[src/rtl/mul_result_buffer.sv]
// Result FIFO behind the sequential Booth multiplier: captures tagged signed products and hands them out over valid/ready.
// Optional macro RESULT_SAT16_EN adds 16-bit saturated head outputs (out_sat16, out_sat_flag).
module mul_result_buffer #(
  parameter int DEPTH = 4,
  parameter int TAG_W = 4
) (
  input  logic                       clk,
  input  logic                       rst,
  input  logic                       clear,
  input  logic                       in_valid,
  input  logic [31:0]                in_product,
  input  logic [TAG_W-1:0]           in_tag,
  output logic                       in_ready,
  output logic                       out_valid,
  input  logic                       out_ready,
  output logic [31:0]                out_product,
  output logic [TAG_W-1:0]           out_tag,
  output logic [$clog2(DEPTH):0]     count,
  output logic                       overflow
`ifdef RESULT_SAT16_EN
  ,
  output logic [15:0]                out_sat16,
  output logic                       out_sat_flag
`endif
);

  localparam int PW = $clog2(DEPTH);
  localparam int CW = PW + 1;

  logic [31:0]      r_mem_prod [DEPTH];
  logic [TAG_W-1:0] r_mem_tag  [DEPTH];
  logic [PW-1:0]    r_rd_ptr;
  logic [PW-1:0]    r_wr_ptr;
  logic [CW-1:0]    r_count;
  logic             r_overflow;

  logic             w_full;
  logic             w_push;
  logic             w_pop;
  logic [31:0]      w_head_prod;
  logic [TAG_W-1:0] w_head_tag;

  assign w_full      = (r_count == CW'(DEPTH));
  assign in_ready    = !w_full || out_ready;
  assign out_valid   = (r_count != '0);
  assign w_push      = in_valid && in_ready;
  assign w_pop       = out_valid && out_ready;
  assign w_head_prod = r_mem_prod[r_rd_ptr];
  assign w_head_tag  = r_mem_tag[r_rd_ptr];

  // Head data is gated so stale array contents never leak after a pop, clear or reset.
  assign out_product = out_valid ? w_head_prod : '0;
  assign out_tag     = out_valid ? w_head_tag  : '0;
  assign count       = r_count;
  assign overflow    = r_overflow;

  always_ff @(posedge clk or negedge rst) begin
    if (!rst) begin
      r_rd_ptr   <= '0;
      r_wr_ptr   <= '0;
      r_count    <= '0;
      r_overflow <= 1'b0;
    end else if (clear) begin
      r_rd_ptr   <= '0;
      r_wr_ptr   <= '0;
      r_count    <= '0;
      r_overflow <= 1'b0;
    end else begin
      if (w_push) r_wr_ptr <= r_wr_ptr + PW'(1);
      if (w_pop)  r_rd_ptr <= r_rd_ptr + PW'(1);
      if (w_push && !w_pop)
        r_count <= r_count + CW'(1);
      else if (w_pop && !w_push)
        r_count <= r_count - CW'(1);
      if (in_valid && !in_ready) r_overflow <= 1'b1;
    end
  end

  // Storage has no reset so it can map onto plain registers/LUT RAM.
  always_ff @(posedge clk) begin
    if (w_push && !clear) begin
      r_mem_prod[r_wr_ptr] <= in_product;
      r_mem_tag[r_wr_ptr]  <= in_tag;
    end
  end

`ifdef RESULT_SAT16_EN
  logic w_fits16;
  // Fits in 16 bits when bits 31..15 are all copies of the sign.
  assign w_fits16     = (&w_head_prod[31:15]) || !(|w_head_prod[31:15]);
  assign out_sat_flag = out_valid && !w_fits16;
  assign out_sat16    = !out_valid ? 16'h0000 :
                        w_fits16   ? w_head_prod[15:0] :
                        w_head_prod[31] ? 16'h8000 : 16'h7FFF;
`endif

endmodule
[config.mk]
export PLATFORM = asap7
export DESIGN_NAME = mul_result_buffer
export DESIGN_NICKNAME = d
export VERILOG_FILES = /design/src/rtl/mul_result_buffer.sv
export SDC_FILE = /design/constraint.sdc
export NUM_CORES = 1
export LEC_CHECK = 0
export BUFFER_PORTS_ARGS = -buffer_cell BUFx2_ASAP7_75t_R
export CORE_MARGIN = 1.5
export CORE_UTILIZATION = 30
export CORNER = TC
export CTS_CLUSTER_DIAMETER = 15
export DETAILED_ROUTE_END_ITERATION = 10
export HOLD_SLACK_MARGIN = 8.0
export PLACE_DENSITY = 0.56
export SYNTH_ARGS = -nofsm -noshare
export SYNTH_HDL_FRONTEND = slang
export SYNTH_SLANG_ARGS = --single-unit
[constraint.sdc]
# times in ps, capacitances in fF
create_clock -name clk -period 337 [get_ports clk]
set_input_delay 33.7 -clock clk [delete_from_list [all_inputs] [get_ports clk]]
set_output_delay 33.7 -clock clk [all_outputs]
set_load 1 [all_outputs]
**After elaboration in Yosys (flattened, before gate mapping)**

Memory sizes are Yosys's and may differ from the RTL's.
Index checks and enable logic that the tools add are counted.

- Output and inout port bits: 42
- Memories kept: 2
- Logic and storage cells: 41
- Flip-flop bits (word level): 8
- Bits in writable memories: 144
- Input port bits: 41

- Eq/ne operators: 1
- Reduce and logical (&&, ||, !) cells: 17
- Muxes and demuxes: 13
- $add $sub $neg: 4

Memories:

| memory | words | bits a word | read ports | clocked after memory_dff | wr ports | line | source |
|---|---|---|---|---|---|---|---|
| r_mem_prod | 4 | 32 | 1 | 0 | 1 | 30 | `logic [31:0] r_mem_prod [DEPTH];` |
| r_mem_tag | 4 | 4 | 1 | 0 | 1 | 31 | `logic [TAG_W-1:0] r_mem_tag [DEPTH];` |

Operator list:

| operator | count |
|---|---|
| two-way mux 32 bit | 1 |
| two-way mux 3 bit | 3 |
| two-way mux 2 bit | 4 |
| logical AND 1 bit | 6 |
| nonzero test 2 bit | 3 |
| nonzero test 3 bit | 2 |
| zero test 1 bit | 5 |
| adder 2 x 1 -> 2 bit (second input constant) | 2 |
| two-way mux 1 bit | 4 |
| two-way mux 4 bit | 1 |
| adder 3 x 1 -> 3 bit (second input constant) | 1 |
| equality test 3 bit (second input constant) | 1 |
| subtractor 3 x 1 -> 3 bit (second input constant) | 1 |
| logical OR 1 bit | 1 |

**Logic depth before layout (Yosys ltp)**

Gate-level depths: netlist of run 1.

- Depth in word-level cells: 9
- Gate-level depth with buffers: 11
- Depth with buffers taken out: 8

**Least setup slack after synthesis of run 1**

OpenSTA, ideal clock, no wires.

- Path kind: flip-flop to flip-flop
- From: register r_count[1] (netlist: count[1])
- To: register r_count[2] (netlist: count[2])
- Arrival: 333.2 ps
- Path slack: -19.8 ps
- Period minus slack after synthesis: 356.8 ps
- Setup time: 23.6 ps
- Stages on the path, launching flop included: 12
- Required time: 313.4 ps
- Buffers on the path: 3
- Cells stage by stage: DFFASRHQNx1 NAND2x1 BUFx3 OAI21x1 BUFx3 BUFx3 NOR2x1 FAx1 INVx1 AND3x1 OA33x2 AOI21x1

- Longest elaborated chain between the ends: 7
- Elaborated cells on any way between the ends: 16
- Those cells by class: add/sub: 2; eq/ne: 1; mux: 3; reduce/logical: 10

RTL lines:

| what | line | source |
|---|---|---|
| from (decl) | 34 | `logic [CW-1:0] r_count;` |
| from (signal assigned) | 72 | `r_count <= r_count + CW'(1);` |
| from (signal assigned) | 74 | `r_count <= r_count - CW'(1);` |
| parallel branches: the longest is 7 deep, another holds subtractor 3 x 1 -> 3 bit | n/a |  |

Parallel ways; which one is timed is not known. The select of a mux whose other input is x is not followed.
A chain may end at the register's enable or synchronous reset.

**Worst setup path after layout of run 1**

- From: register r_rd_ptr[0]
- To: output port out_tag[0]

- Longest elaborated chain between the ends: 2

RTL lines:

| what | line | source |
|---|---|---|
| from (decl) | 32 | `logic [PW-1:0] r_rd_ptr;` |
| from (signal assigned) | 70 | `if (w_pop) r_rd_ptr <= r_rd_ptr + PW'(1);` |
| memory (4 x 4 bit) | n/a |  |
| two-way mux 4 bit | 53 | `assign out_tag = out_valid ? w_head_tag : '0;` |
| to (decl) | 17 | `output logic [TAG_W-1:0] out_tag,` |

No other way between the ends.

==> metrics.txt, run 1 <==
global placer's final weighted congestion 0.5280; commonest non-fill, non-tap cell in the layout BUFx2_ASAP7_75t_R; clock-pin slew on the worst setup and hold paths between 15 and 20 ps; violations in the final reports negative setup slack; Synth Register Bits roughly 150; Die Footprint 474.2 um^2; YS warnings 1; DP Wirelength 1.492 mm; wire length of the first global-routing pass just over 4 mm; Die X-Extent around 22 um; worst-path cell with the longest stage delay DFFASRHQNx1_ASAP7_75t_R; total cell area at the placement stage between 100 and 150 um^2; DRC violation count after routing 0; number of clock sinks 152; power density over cell area roughly 23,000 nW/um^2; required time at the worst-slack endpoint 303 ps; antenna cells 0; number of nets at the end of the flow ~1,100; number of max-cap violations 0; path type of the worst min-delay path primary input to flip-flop; number of buffers created by CTS 17; Cell Count Post-Placement between 1,000 and 1,500; fraction of layout instances using a drive strength above 1 44.57%; share of the core filled with cells a little under two fifths; maximum clock path buffer count 2; dominant synthesized flop cell DFFHQNx1_ASAP7_75t_R; clock share of power roughly 17%; number of top-level design ports 83; peak ir drop on the vdd network slightly below 5 mV; type of element capturing the critical path primary output; crit-path max FO 18; DP Worst Slack approximately 28 ps; initial core utilization 30.30%; iteration-0 DRC count of the detailed router roughly 140; wire length after detailed routing about 2.7 mm; Largest stage delay, worst path between 60 and 70 ps; Netlist cell types 33; count of final hold-check violations 0; type of origin of the critical path flip-flop; final non-filler cell total about 1,200; commonest cells after routing, fill and taps aside 232 x BUFx2_ASAP7_75t_R, 144 x DFFHQNx1_ASAP7_75t_R, 108 x AO21x1_ASAP7_75t_R; area added between synthesis and finish 23.57%; Crit Path Class flip-flop to primary output; Cell Rows 69; slew at the pin closest to its max-slew limit approximately 150 ps; period utilisation layout 102.6%; vias between 8,000 and 9,000; Core Footprint approximately 350 um^2; proportion of register bits with asynchronous set or reset after synthesis under 10%; CTS root buf BUFx4_ASAP7_75t_R; Reg power frac around two fifths; via count of the first global-routing pass roughly 7,700; Detailed Routing Iterations Pass 1 3; via density per instance between 6 and 7; critical path cell sequence BUFx3 -> BUFx10 -> NAND2x1 -> OA211x2 -> OA21x2 -> BUFx2; switching power between 900 and 1000 uW; total overflow reported by the global router 0; minimum clock period after layout between 300 and 400 ps; part of the total power dissipated in combinational logic between 40% and 50%; later-pin clock latency in the skew report ~85 ps; switching share of power approximately a third; # port buffers 82; max_slew headroom 52.42%; pin count of the biggest net entering global routing 39; max-slew violation count 0; final-report setup violation count 36; height of the die between 20 and 25 um; peak clock frequency supported by timing ~2900 MHz; hold_ws approximately 20 ps; cells after synthesis around 820; final-layout fill cell count around 1,700; cell internal power dissipation slightly above 2000 uW; sequential fraction of the synthesis area 42.57%; Post-Layout Inst Area around 130 um^2; mean instance size in the synthesized netlist about 0.13 um^2; overall track demand over capacity in global routing 6.915%; CTS tree done; depth of the CTS H-tree 4; number of nets still failing antenna checks after routing 0; RSZ-0062 raised after global routing yes; leak pwr between 0.1 and 0.15 uW; outcome finished, violations left; routed len/inst between 2 and 2.5 um; signal arrival time at the worst endpoint between 300 and 400 ps; maximum clock skew at final layout around 4.8 ps; synthesized area 105.8 um^2; Final Worst Setup Slack -8.743 ps
-- cells in the mapped netlist (8+ instances only) --
library cell / count / area share [%]
BUFx3_ASAP7_75t_R: 10 / 0.83
BUFx2_ASAP7_75t_R: 43 / 3.0
AOI21x1_ASAP7_75t_R: 39 / 4.3
AND2x2_ASAP7_75t_R: 8 / 0.66
NOR2x1_ASAP7_75t_R: 39 / 3.2
NAND2x1_ASAP7_75t_R: 75 / 6.2
DFFASRHQNx1_ASAP7_75t_R: 8 / 2.9
INVx1_ASAP7_75t_R: 83 / 3.4
OA21x2_ASAP7_75t_R: 73 / 7.0
DFFHQNx1_ASAP7_75t_R: 144 / 40
OA211x2_ASAP7_75t_R: 74 / 8.2
AND3x1_ASAP7_75t_R: 40 / 3.3
OR3x1_ASAP7_75t_R: 41 / 3.4
AO21x1_ASAP7_75t_R: 108 / 8.9
BUFx6f_ASAP7_75t_R: 8 / 1.1
-- layout make-up --
cell class                      instances  area [um^2]  share of cell area, %
Multi-Input combinational cell        515        50.72                  38.81
Clock inverter                          8       0.6853                 0.5243
Clock buffer                           24        4.593                  3.514
Timing Repair Buffer                  268        21.58                  16.51
Sequential cell                       152        45.02                  34.45
Tap cell                              138        4.024                  3.079
Tie cell                                8       0.3499                 0.2677
Inverter                               84        3.718                  2.845
-- metal layers --
metal / routed length [um] / GRT usage, % / up-vias
M1: - / - / 3224
M2: 1126 / 16.00 / 4453
M3: 1305 / 13.93 / 387
M4: 215 / 2.229 / 57
M5: 51 / 1.366 / 2
M6: 4 / 0 / 0
M7: 0 / 0 / -
-- metrics by stage --
stage               total power (uW)  setup TNS [ps]
floorplan                       2112          -5.814
CTS                             2989          -378.9
finish                          2973          -194.3
detailed placement              2313               0
global route                    3084          -687.9
global placement                2308               0
-- cells by family (layout without fill, tap and decap cells) --
| logic type | after synthesis | in the layout | synth area share, % |
|---|---|---|---|
| AND/OR/NAND/NOR | 213 | 213 | 18.11 |
| adder cells (fa/ha/maj) | 1 | 1 | 0.1930 |
| flip-flops | 152 | 152 | 42.57 |
| AO/OA/AOI/OAI | 297 | 297 | 28.83 |
| buffers and inverters | 154 | 384 | 9.650 |
| other | 1 | 8 | 0.04136 |
| XOR/XNOR | 4 | 4 | 0.6066 |
-- worst max-delay path: cells and delay by family (launching register included) --
family,cells,cell delay (ps)
compound gates,2,62
simple gates,1,11
buf+inv,3,83
flops,1,66
-- registers in the layout, indices dropped and copies added (netlist names) --
signal      flops
overflow        1
r_mem_prod    128
r_wr_ptr        2
count           3
r_rd_ptr        2
r_mem_tag      16
-- path summary, 6_finish.rpt --
check	from	end	slack [ps]	cells past startpoint
max	r_rd_ptr[0]	out_tag[0]	-9	6
min	clear	r_wr_ptr[0]	20	5
max reg2reg	count[1]	r_mem_prod[3][26]	15	8
min reg2reg	r_mem_prod[1][20]	r_mem_prod[1][20]	65	2
max in group asynchronous	rst	r_rd_ptr[0]	292	6
min in group asynchronous	rst	count[0]	22	6
-- repair_timing --
| action | 4_1_cts | 5_1_grt |
|---|---|---|
| gates cloned | 6 | 0 |
| setup buffers | 3 | 0 |
| hold buffers | 153 | 1 |
| pin swaps | 0 | 1 |
| resized for setup | 31 | 3 |
| hold endpoints to repair | 160 | 3 |
| endpoints found under the setup margin | 37 | 36 |
-- power groups by stage --
stage,Sequential [uW],Combinational (uW),Clock (uW)
final,1140,1320,512
after global routing,1150,1400,532
after CTS,1140,1330,516
after detailed placement,1160,1150,0
after global placement,1160,1150,0
after floorplan,1150,964,0
Power figures use the tool's default switching activity.
==> run 2: changes to the inputs <==
CTS_BUF_LIST = BUFx16f_ASAP7_75t_R   (was default)
==> run 2 against run 1 <==
Net effect:
- first-iteration DRC count down 17%
- core utilization down 2.3 points
- largest power group unchanged
- non-clock buffer count down 117
- die area unchanged
- worst setup slack better by 13 ps
- via count down 7.3%
- the flow now finishes without violations
- sequential share of layout area up 2.3 points
- clock skew up 2.7 ps
- critical path depth down 2
- cell count down 9.8%
- sequential power about the same
- global-route usage down 0.84 points
==> metrics.txt, run 2 (same netlist as run 1, synthesis figures left out) <==
final total power 2941 uW (-1.1%); FF/Latch Area 45.02 um^2 (unchanged); period utilisation layout 98.66% (-3.9 points); Die Footprint 474.2 um^2 (unchanged); M4 routed WL 179 um (-17%); Largest stage delay, worst path 70 ps (+4 ps); maximum clock path buffer count 2 (unchanged); worst-path cell with the longest stage delay DFFASRHQNx1_ASAP7_75t_R; clock-pin slew on the worst setup and hold paths 12 ps (-4 ps); power density over cell area 24,000 nW/um^2 (+5.5%); via density per instance 6.969 (+2.7%); leak pwr 0.1059 uW (-7.8%); signal arrival time at the worst endpoint 299 ps (-13 ps); outcome finished, final reports clean; overall track demand over capacity in global routing 6.080% (-0.84 points); antenna cells 0 (unchanged); count of final hold-check violations 0 (unchanged); pin count of the biggest net entering global routing 74 (+90%); type of element capturing the critical path primary output; DRC violation count after routing 0 (unchanged); Core Footprint 349.1 um^2 (unchanged); hold_ws 13.89 ps (-5.928 ps); number of nets at the end of the flow 971 (-11%); depth of the CTS H-tree 4 (unchanged); crit-path leading delay family compound AO/OA/AOI/OAI gates; commonest non-fill, non-tap cell in the layout DFFHQNx1_ASAP7_75t_R; max reg flops 128 (unchanged); largest reg by FF count r_mem_prod; Buffers & Inverters on Critical Path 2 (-1); CTS root buf BUFx16f_ASAP7_75t_R; RSZ-0062 raised after global routing no; height of the die 21.78 um (unchanged); sum of routed wire segments on M2 1.023 mm (-9.1%); global placer's final weighted congestion 0.5280 (unchanged); slew at the pin closest to its max-slew limit 152.8 ps (+0.5700 ps); Die X-Extent 21.78 um (unchanged); top routing layer in use M5; worst hold path stage count 3 (-2); Cell Rows 69 (unchanged); DP Wirelength 1.492 mm (unchanged); peak ir drop on the vdd network 6.132 mV (+27%); required time at the worst-slack endpoint 303 ps (about the same); peak clock frequency supported by timing 3008 MHz (+4.0%); WL M3 1.140 mm (-13%); total overflow reported by the global router 0 (unchanged); clock share of power 21.3% (+4.1 points); number of clock sinks 152 (unchanged); path type of the worst min-delay path primary input to flip-flop; area used by multi-input combinational logic 50.78 um^2 (+0.11%); switching share of power 31.71% (-0.48 points); routed len/inst 2.213 um (-2.0%); CTS tree done; # port buffers 82 (unchanged); vias 7,526 (-7.3%); maximum clock skew at final layout 7.464 ps (+2.693 ps); later-pin clock latency in the skew report 62 ps (-23 ps); via count of the first global-routing pass 6,914 (-10%); critical path cell sequence BUFx12 -> OA211x2 -> OA21x2 -> BUFx2; origin of the critical flop-to-flop path count[2]; setup slack of the worst register-to-register path 22 ps (+6 ps); fraction of layout instances using a drive strength above 1 37.58% (-7.0 points); Register-to-Register Path Depth 6 (-2); Reg power frac 39.0% (+0.7 points); initial core utilization 30.30% (unchanged); commonest cells after routing, fill and taps aside 144 x DFFHQNx1_ASAP7_75t_R, 122 x BUFx2_ASAP7_75t_R, 108 x AO21x1_ASAP7_75t_R; type of origin of the critical path flip-flop; number of nets still failing antenna checks after routing 0 (unchanged); Crit Path Class flip-flop to primary output; area added between synthesis and finish 15.87%; number of max-cap violations 0 (unchanged); number of top-level design ports 83 (unchanged); switching power 932.6 uW (-2.6%); cell internal power dissipation 2008 uW (-0.38%); iteration-0 DRC count of the detailed router 119 (-17%); capture point of the worst reg-to-reg path r_mem_prod[2][13]; wire length after detailed routing 2.390 mm (-12%); Post-Layout Inst Area 122.5 um^2 (-6.2%); destination of the worst hold path count[2]; number of buffers created by CTS 17 (unchanged); crit-path max FO 73 (+55); Detailed Routing Iterations Pass 1 4 (+1); wire length of the first global-routing pass 3.666 mm (-11%); final-layout fill cell count 1,672 (-4.4%); worst min-delay path startpoint clear; minimum clock period after layout 332.5 ps (-13.27 ps); total cell area at the placement stage 111.9 um^2 (unchanged); max-slew violation count 0 (unchanged); final-report setup violation count 0 (-100%); max_slew headroom 52.24% (-0.18 points); part of the total power dissipated in combinational logic 39.8% (-4.6 points)
==> run 2: cell count changes in the layout (fill, tap and decap cells not counted), moves of 2 or more <==
cell and change:
INVx2_ASAP7_75t_R +4, INVx1_ASAP7_75t_R +2, BUFx12f_ASAP7_75t_R -2, BUFx10_ASAP7_75t_R -21, BUFx4_ASAP7_75t_R -3, BUFx16f_ASAP7_75t_R +16
BUFx3_ASAP7_75t_R -2, BUFx2_ASAP7_75t_R -110
==> run 2: cell type report <==
type | instances | area share (%)
flip-flops and latches | 152 | 36.74
tie cells | 8 | 0.2855
multi-input cells | 515 | 41.44
clock buffers | 18 | 4.711
inverters | 84 | 3.034
clock inverters | 14 | 0.8209
repair buffers | 151 | 9.685
well taps | 138 | 3.284
==> run 2: layer usage <==
metal / vias to the layer above / GRT usage [%]
M1: 2990 / -
M4: 55 / 2.285
M5: 0 / 1.349
M6: 0 / 0
M2: 4149 / 14.03
M3: 332 / 11.92
M7: - / 0
==> run 2: power groups by stage <==
| stage | sequential, uW | combinational (uW) | clock [uW] |
|---|---|---|---|
| finish | 1150 | 1170 | 625 |
| global placement | 1160 | 1150 | 0 |
| detailed placement | 1160 | 1150 | 0 |
| CTS | 1150 | 1170 | 632 |
| floorplan | 1150 | 964 | 0 |
| global route | 1160 | 1240 | 650 |
==> run 2: worst max path at each step <==
stage                           start          endpoint  cells past startpoint
after CTS                 r_rd_ptr[0]   out_product[19]                      5
after global routing      r_rd_ptr[0]   out_product[18]                      6
after floorplan              count[1]          count[2]                     11
after detailed placement     count[0]  r_mem_prod[2][8]                      6
after global placement       count[2]  r_mem_prod[2][9]                      6
final                     r_rd_ptr[0]   out_product[24]                      4
==> run 2: worst reg2reg max path, stage by stage, from the launching register on <==
cell,delay [ps]
DFFASRHQNx1_ASAP7_75t_R,72
OR2x6_ASAP7_75t_R,38
OAI21x1_ASAP7_75t_R,21
BUFx3_ASAP7_75t_R,61
NOR2x2_ASAP7_75t_R,34
BUFx3_ASAP7_75t_R,40
OA21x2_ASAP7_75t_R,39
==> run 2: what timing repair did <==
action | in CTS | in global routing
hold buffers | 40 | 0
endpoints found under the setup margin | 36 | 36
setup buffers | 0 | 6
pin swaps | 0 | 0
endpoints found under the hold margin | 83 | 0
resized for setup | 5 | 7
==> run 2: metrics by stage <==
| step | setup TNS (ps) | cells | utilization (%) | worst slack [ps] |
|---|---|---|---|---|
| 2_1_floorplan | -5.814 | 829 | - | -3.445 |
| 3_3_place_gp | 0 | 1002 | 32.07 | 32.05 |
| 3_5_place_dp | 0 | 1002 | 32.07 | 28.00 |
| 4_1_cts | 0 | 1074 | 34.87 | 0.7801 |
| 5_1_grt | 0 | 1080 | 35.10 | 0.4594 |
| 6_report | 0 | 1080 | 35.10 | 4.527 |
==> run 3: changes to the inputs <==
PLACE_DENSITY = 0.54   (was 0.56)
clock period = 430 ps   (was 337 ps; I/O delays follow)
==> run 3 against run 2 <==
Net effect:
- combinational power shrank 24%
- global-route usage is essentially flat
- sequential power shrank 22%
- hold slack lost 3.6 ps
- non-clock buffer count shrank 24
- sequential cell count is the same
- routed wire length shrank 0.33%
- core utilization shrank 0.50 points
- clock skew shrank 2.0 ps
- critical endpoint is now out_tag[3]
- highest routed layer unchanged
==> metrics.txt, run 3 (same netlist as run 1, synthesis figures left out) <==
crit-path max FO 73 (unchanged); number of nets still failing antenna checks after routing 0 (unchanged); peak ir drop on the vdd network 4.634 mV (-24%); number of top-level design ports 83 (unchanged); via count of the first global-routing pass 6,717 (-2.8%); type of element capturing the critical path primary output; clock-pin slew on the worst setup and hold paths 12 ps (about the same); commonest cells after routing, fill and taps aside 144 x DFFHQNx1_ASAP7_75t_R, 112 x BUFx2_ASAP7_75t_R, 108 x AO21x1_ASAP7_75t_R; type of origin of the critical path flip-flop; maximum clock skew at final layout 5.501 ps (-1.963 ps); max_slew headroom 29.53% (-23 points); final total negative setup slack 0 ps (unchanged); origin of the critical flop-to-flop path count[2]; switching power 723.2 uW (-22%); number of post-CTS setup repair buffers 0 (unchanged); total overflow reported by the global router 0 (unchanged); number of resized instances in the post-cts repair step 0 (-5); critical path cell sequence BUFx3 -> NAND2x1 -> OA211x2 -> OA21x2 -> BUFx2; Reg power frac 38.6% (-0.4 points); global placer's final weighted congestion 0.5233 (-0.89%); routed len/inst 2.256 um (+1.9%); final-report setup violation count 0 (unchanged); minimum clock period after layout roughly 400 ps; leak pwr 0.1034 uW (-2.4%); slew at the pin closest to its max-slew limit 225.5 ps (+72.69 ps); wire length of the first global-routing pass 3.632 mm (-0.93%); Levels on crit path 5 (+1); capture point of the worst reg-to-reg path r_mem_prod[2][23]; Core Footprint 349.1 um^2 (unchanged); max-slew violation count 0 (unchanged); via density per instance 6.966 (about the same); required time at the worst-slack endpoint 387 ps (+84 ps); total cell area at the placement stage 111.1 um^2 (-0.73%); signal arrival time at the worst endpoint 356 ps (+57 ps); CTS tree done; fraction of layout instances using a drive strength above 1 35.19% (-2.4 points); path type of the worst min-delay path primary input to flip-flop; number of clock sinks 152 (unchanged); peak clock frequency supported by timing 2509 MHz; DP Wirelength 1.444 mm (-3.2%); CTS root buf BUFx16f_ASAP7_75t_R; Die X-Extent 21.78 um (unchanged); DRC violation count after routing 0 (unchanged); worst-path cell with the longest stage delay BUFx3_ASAP7_75t_R; height of the die 21.78 um (unchanged); vias 7,356 (-2.3%); Cell Rows 69 (unchanged); Detailed Routing Iterations Pass 1 4 (unchanged); largest reg by FF count r_mem_prod; maximum clock path buffer count 2 (unchanged); first element of the critical path r_rd_ptr[0]; final total power 2328 uW (-21%); part of the total power dissipated in combinational logic 38.4% (-1.4 points); switching share of power 31.07% (-0.64 points); outcome finished, final reports clean; Buffers & Inverters on Critical Path 2 (unchanged); clock share of power 23.0% (+1.7 points); final non-filler cell total 1,056 (-2.2%); depth of the CTS H-tree 4 (unchanged); max reg flops 128 (unchanged); commonest non-fill, non-tap cell in the layout DFFHQNx1_ASAP7_75t_R; power density over cell area 19,270 nW/um^2 (-20%); Crit Path Class flip-flop to primary output; number of nets at the end of the flow 947 (-2.5%); Cell Count Post-Placement 994 (-0.80%); pin count of the biggest net entering global routing 74 (unchanged); count of final hold-check violations 0 (unchanged); antenna cells 0 (unchanged); period utilisation layout 92.70%; Post-Layout Inst Area 120.8 um^2 (-1.4%); RSZ-0062 raised after global routing no; area added between synthesis and finish 14.23%; capture point of the critical path out_tag[3]; overall track demand over capacity in global routing 6.051% (-0.029 points); Die Footprint 474.2 um^2 (unchanged); iteration-0 DRC count of the detailed router 152 (+28%); # port buffers 82 (unchanged); setup slack of the worst register-to-register path 61 ps (+39 ps); Largest stage delay, worst path 101 ps (+31 ps); initial core utilization 30.30% (unchanged); number of buffers created by CTS 17 (unchanged); wire length after detailed routing 2.382 mm (-0.33%); crit-path leading delay family buffers and inverters; later-pin clock latency in the skew report 60 ps (about the same); cell internal power dissipation 1604 uW (-20%); hold_ws 10.32 ps (-3.572 ps); number of max-cap violations 0 (unchanged); Register-to-Register Path Depth 5 (-1)
-- run 3: cell types whose count changed in the layout (fill, tap and decap cells not counted), moves of 2 or more --
cell	delta
BUFx2_ASAP7_75t_R	-10
BUFx3_ASAP7_75t_R	-10
INVx3_ASAP7_75t_R	-4
NAND2x1_ASAP7_75t_R	+4
NAND2x2_ASAP7_75t_R	-4
BUFx16f_ASAP7_75t_R	+3
BUFx6f_ASAP7_75t_R	-2
INVx1_ASAP7_75t_R	+2
-- run 3: worst min-delay path by stage --
stage	to	cells after the start	slack (ps)	startpoint
final	r_mem_prod[3][18]	2	10	in_product[18]
after global routing	r_mem_prod[3][14]	2	9	in_product[14]
after CTS	r_mem_prod[3][3]	2	8	in_product[3]
after detailed placement	count[0]	1	45	rst
after global placement	count[0]	1	45	rst
after floorplan	count[0]	0	22	rst
-- run 3: layout make-up --
cell class | count | area [um^2]
Tie cell | 8 | 0.3499
Timing Repair Buffer | 127 | 9.710
Fill cell | 1706 | 228.3
Multi-Input combinational cell | 515 | 50.49
Clock inverter | 11 | 0.7582
Inverter | 84 | 3.718
Clock buffer | 21 | 6.736
Sequential cell | 152 | 45.02
Tap cell | 138 | 4.024
-- run 3: power by group through the flow --
| stage | Combinational [uW] | Clock [uW] | Sequential, uW |
|---|---|---|---|
| final | 894 | 535 | 899 |
| after CTS | 909 | 542 | 900 |
| after detailed placement | 900 | 0 | 911 |
| after global placement | 897 | 0 | 911 |
| after floorplan | 752 | 0 | 900 |
| after global routing | 952 | 556 | 910 |
-- run 3: through the flow --
stage	utilization [%]	worst slack, ps
floorplan	-	73.23
global placement	31.83	72.73
detailed placement	31.83	71.09
CTS	34.59	30.90
global route	34.61	13.73
finish	34.61	31.38
-- run 3: timing repair --
item | CTS | global route
hold endpoints to repair | 57 | 1
hold buffers | 29 | 1
setup endpoints to repair | 0 | 0
-- run 3: worst reg2reg max path, stage delays in order, from the launching register on --
cell,delay [ps]
DFFASRHQNx1_ASAP7_75t_R,86
OR2x6_ASAP7_75t_R,44
OAI21x1_ASAP7_75t_R,17
BUFx3_ASAP7_75t_R,60
NOR2x2_ASAP7_75t_R,92
OA21x2_ASAP7_75t_R,60
-- run 3: routing by layer --
metal  vias to the layer above  global-route usage [%]  wire length, um
M1                        2943                       -                -
M7                           -                       0                0
M5                           0                   1.608               60
M3                         276                   11.44             1085
M2                        4084                   14.46             1083
M6                           0                       0                0
M4                          53                   2.019              152
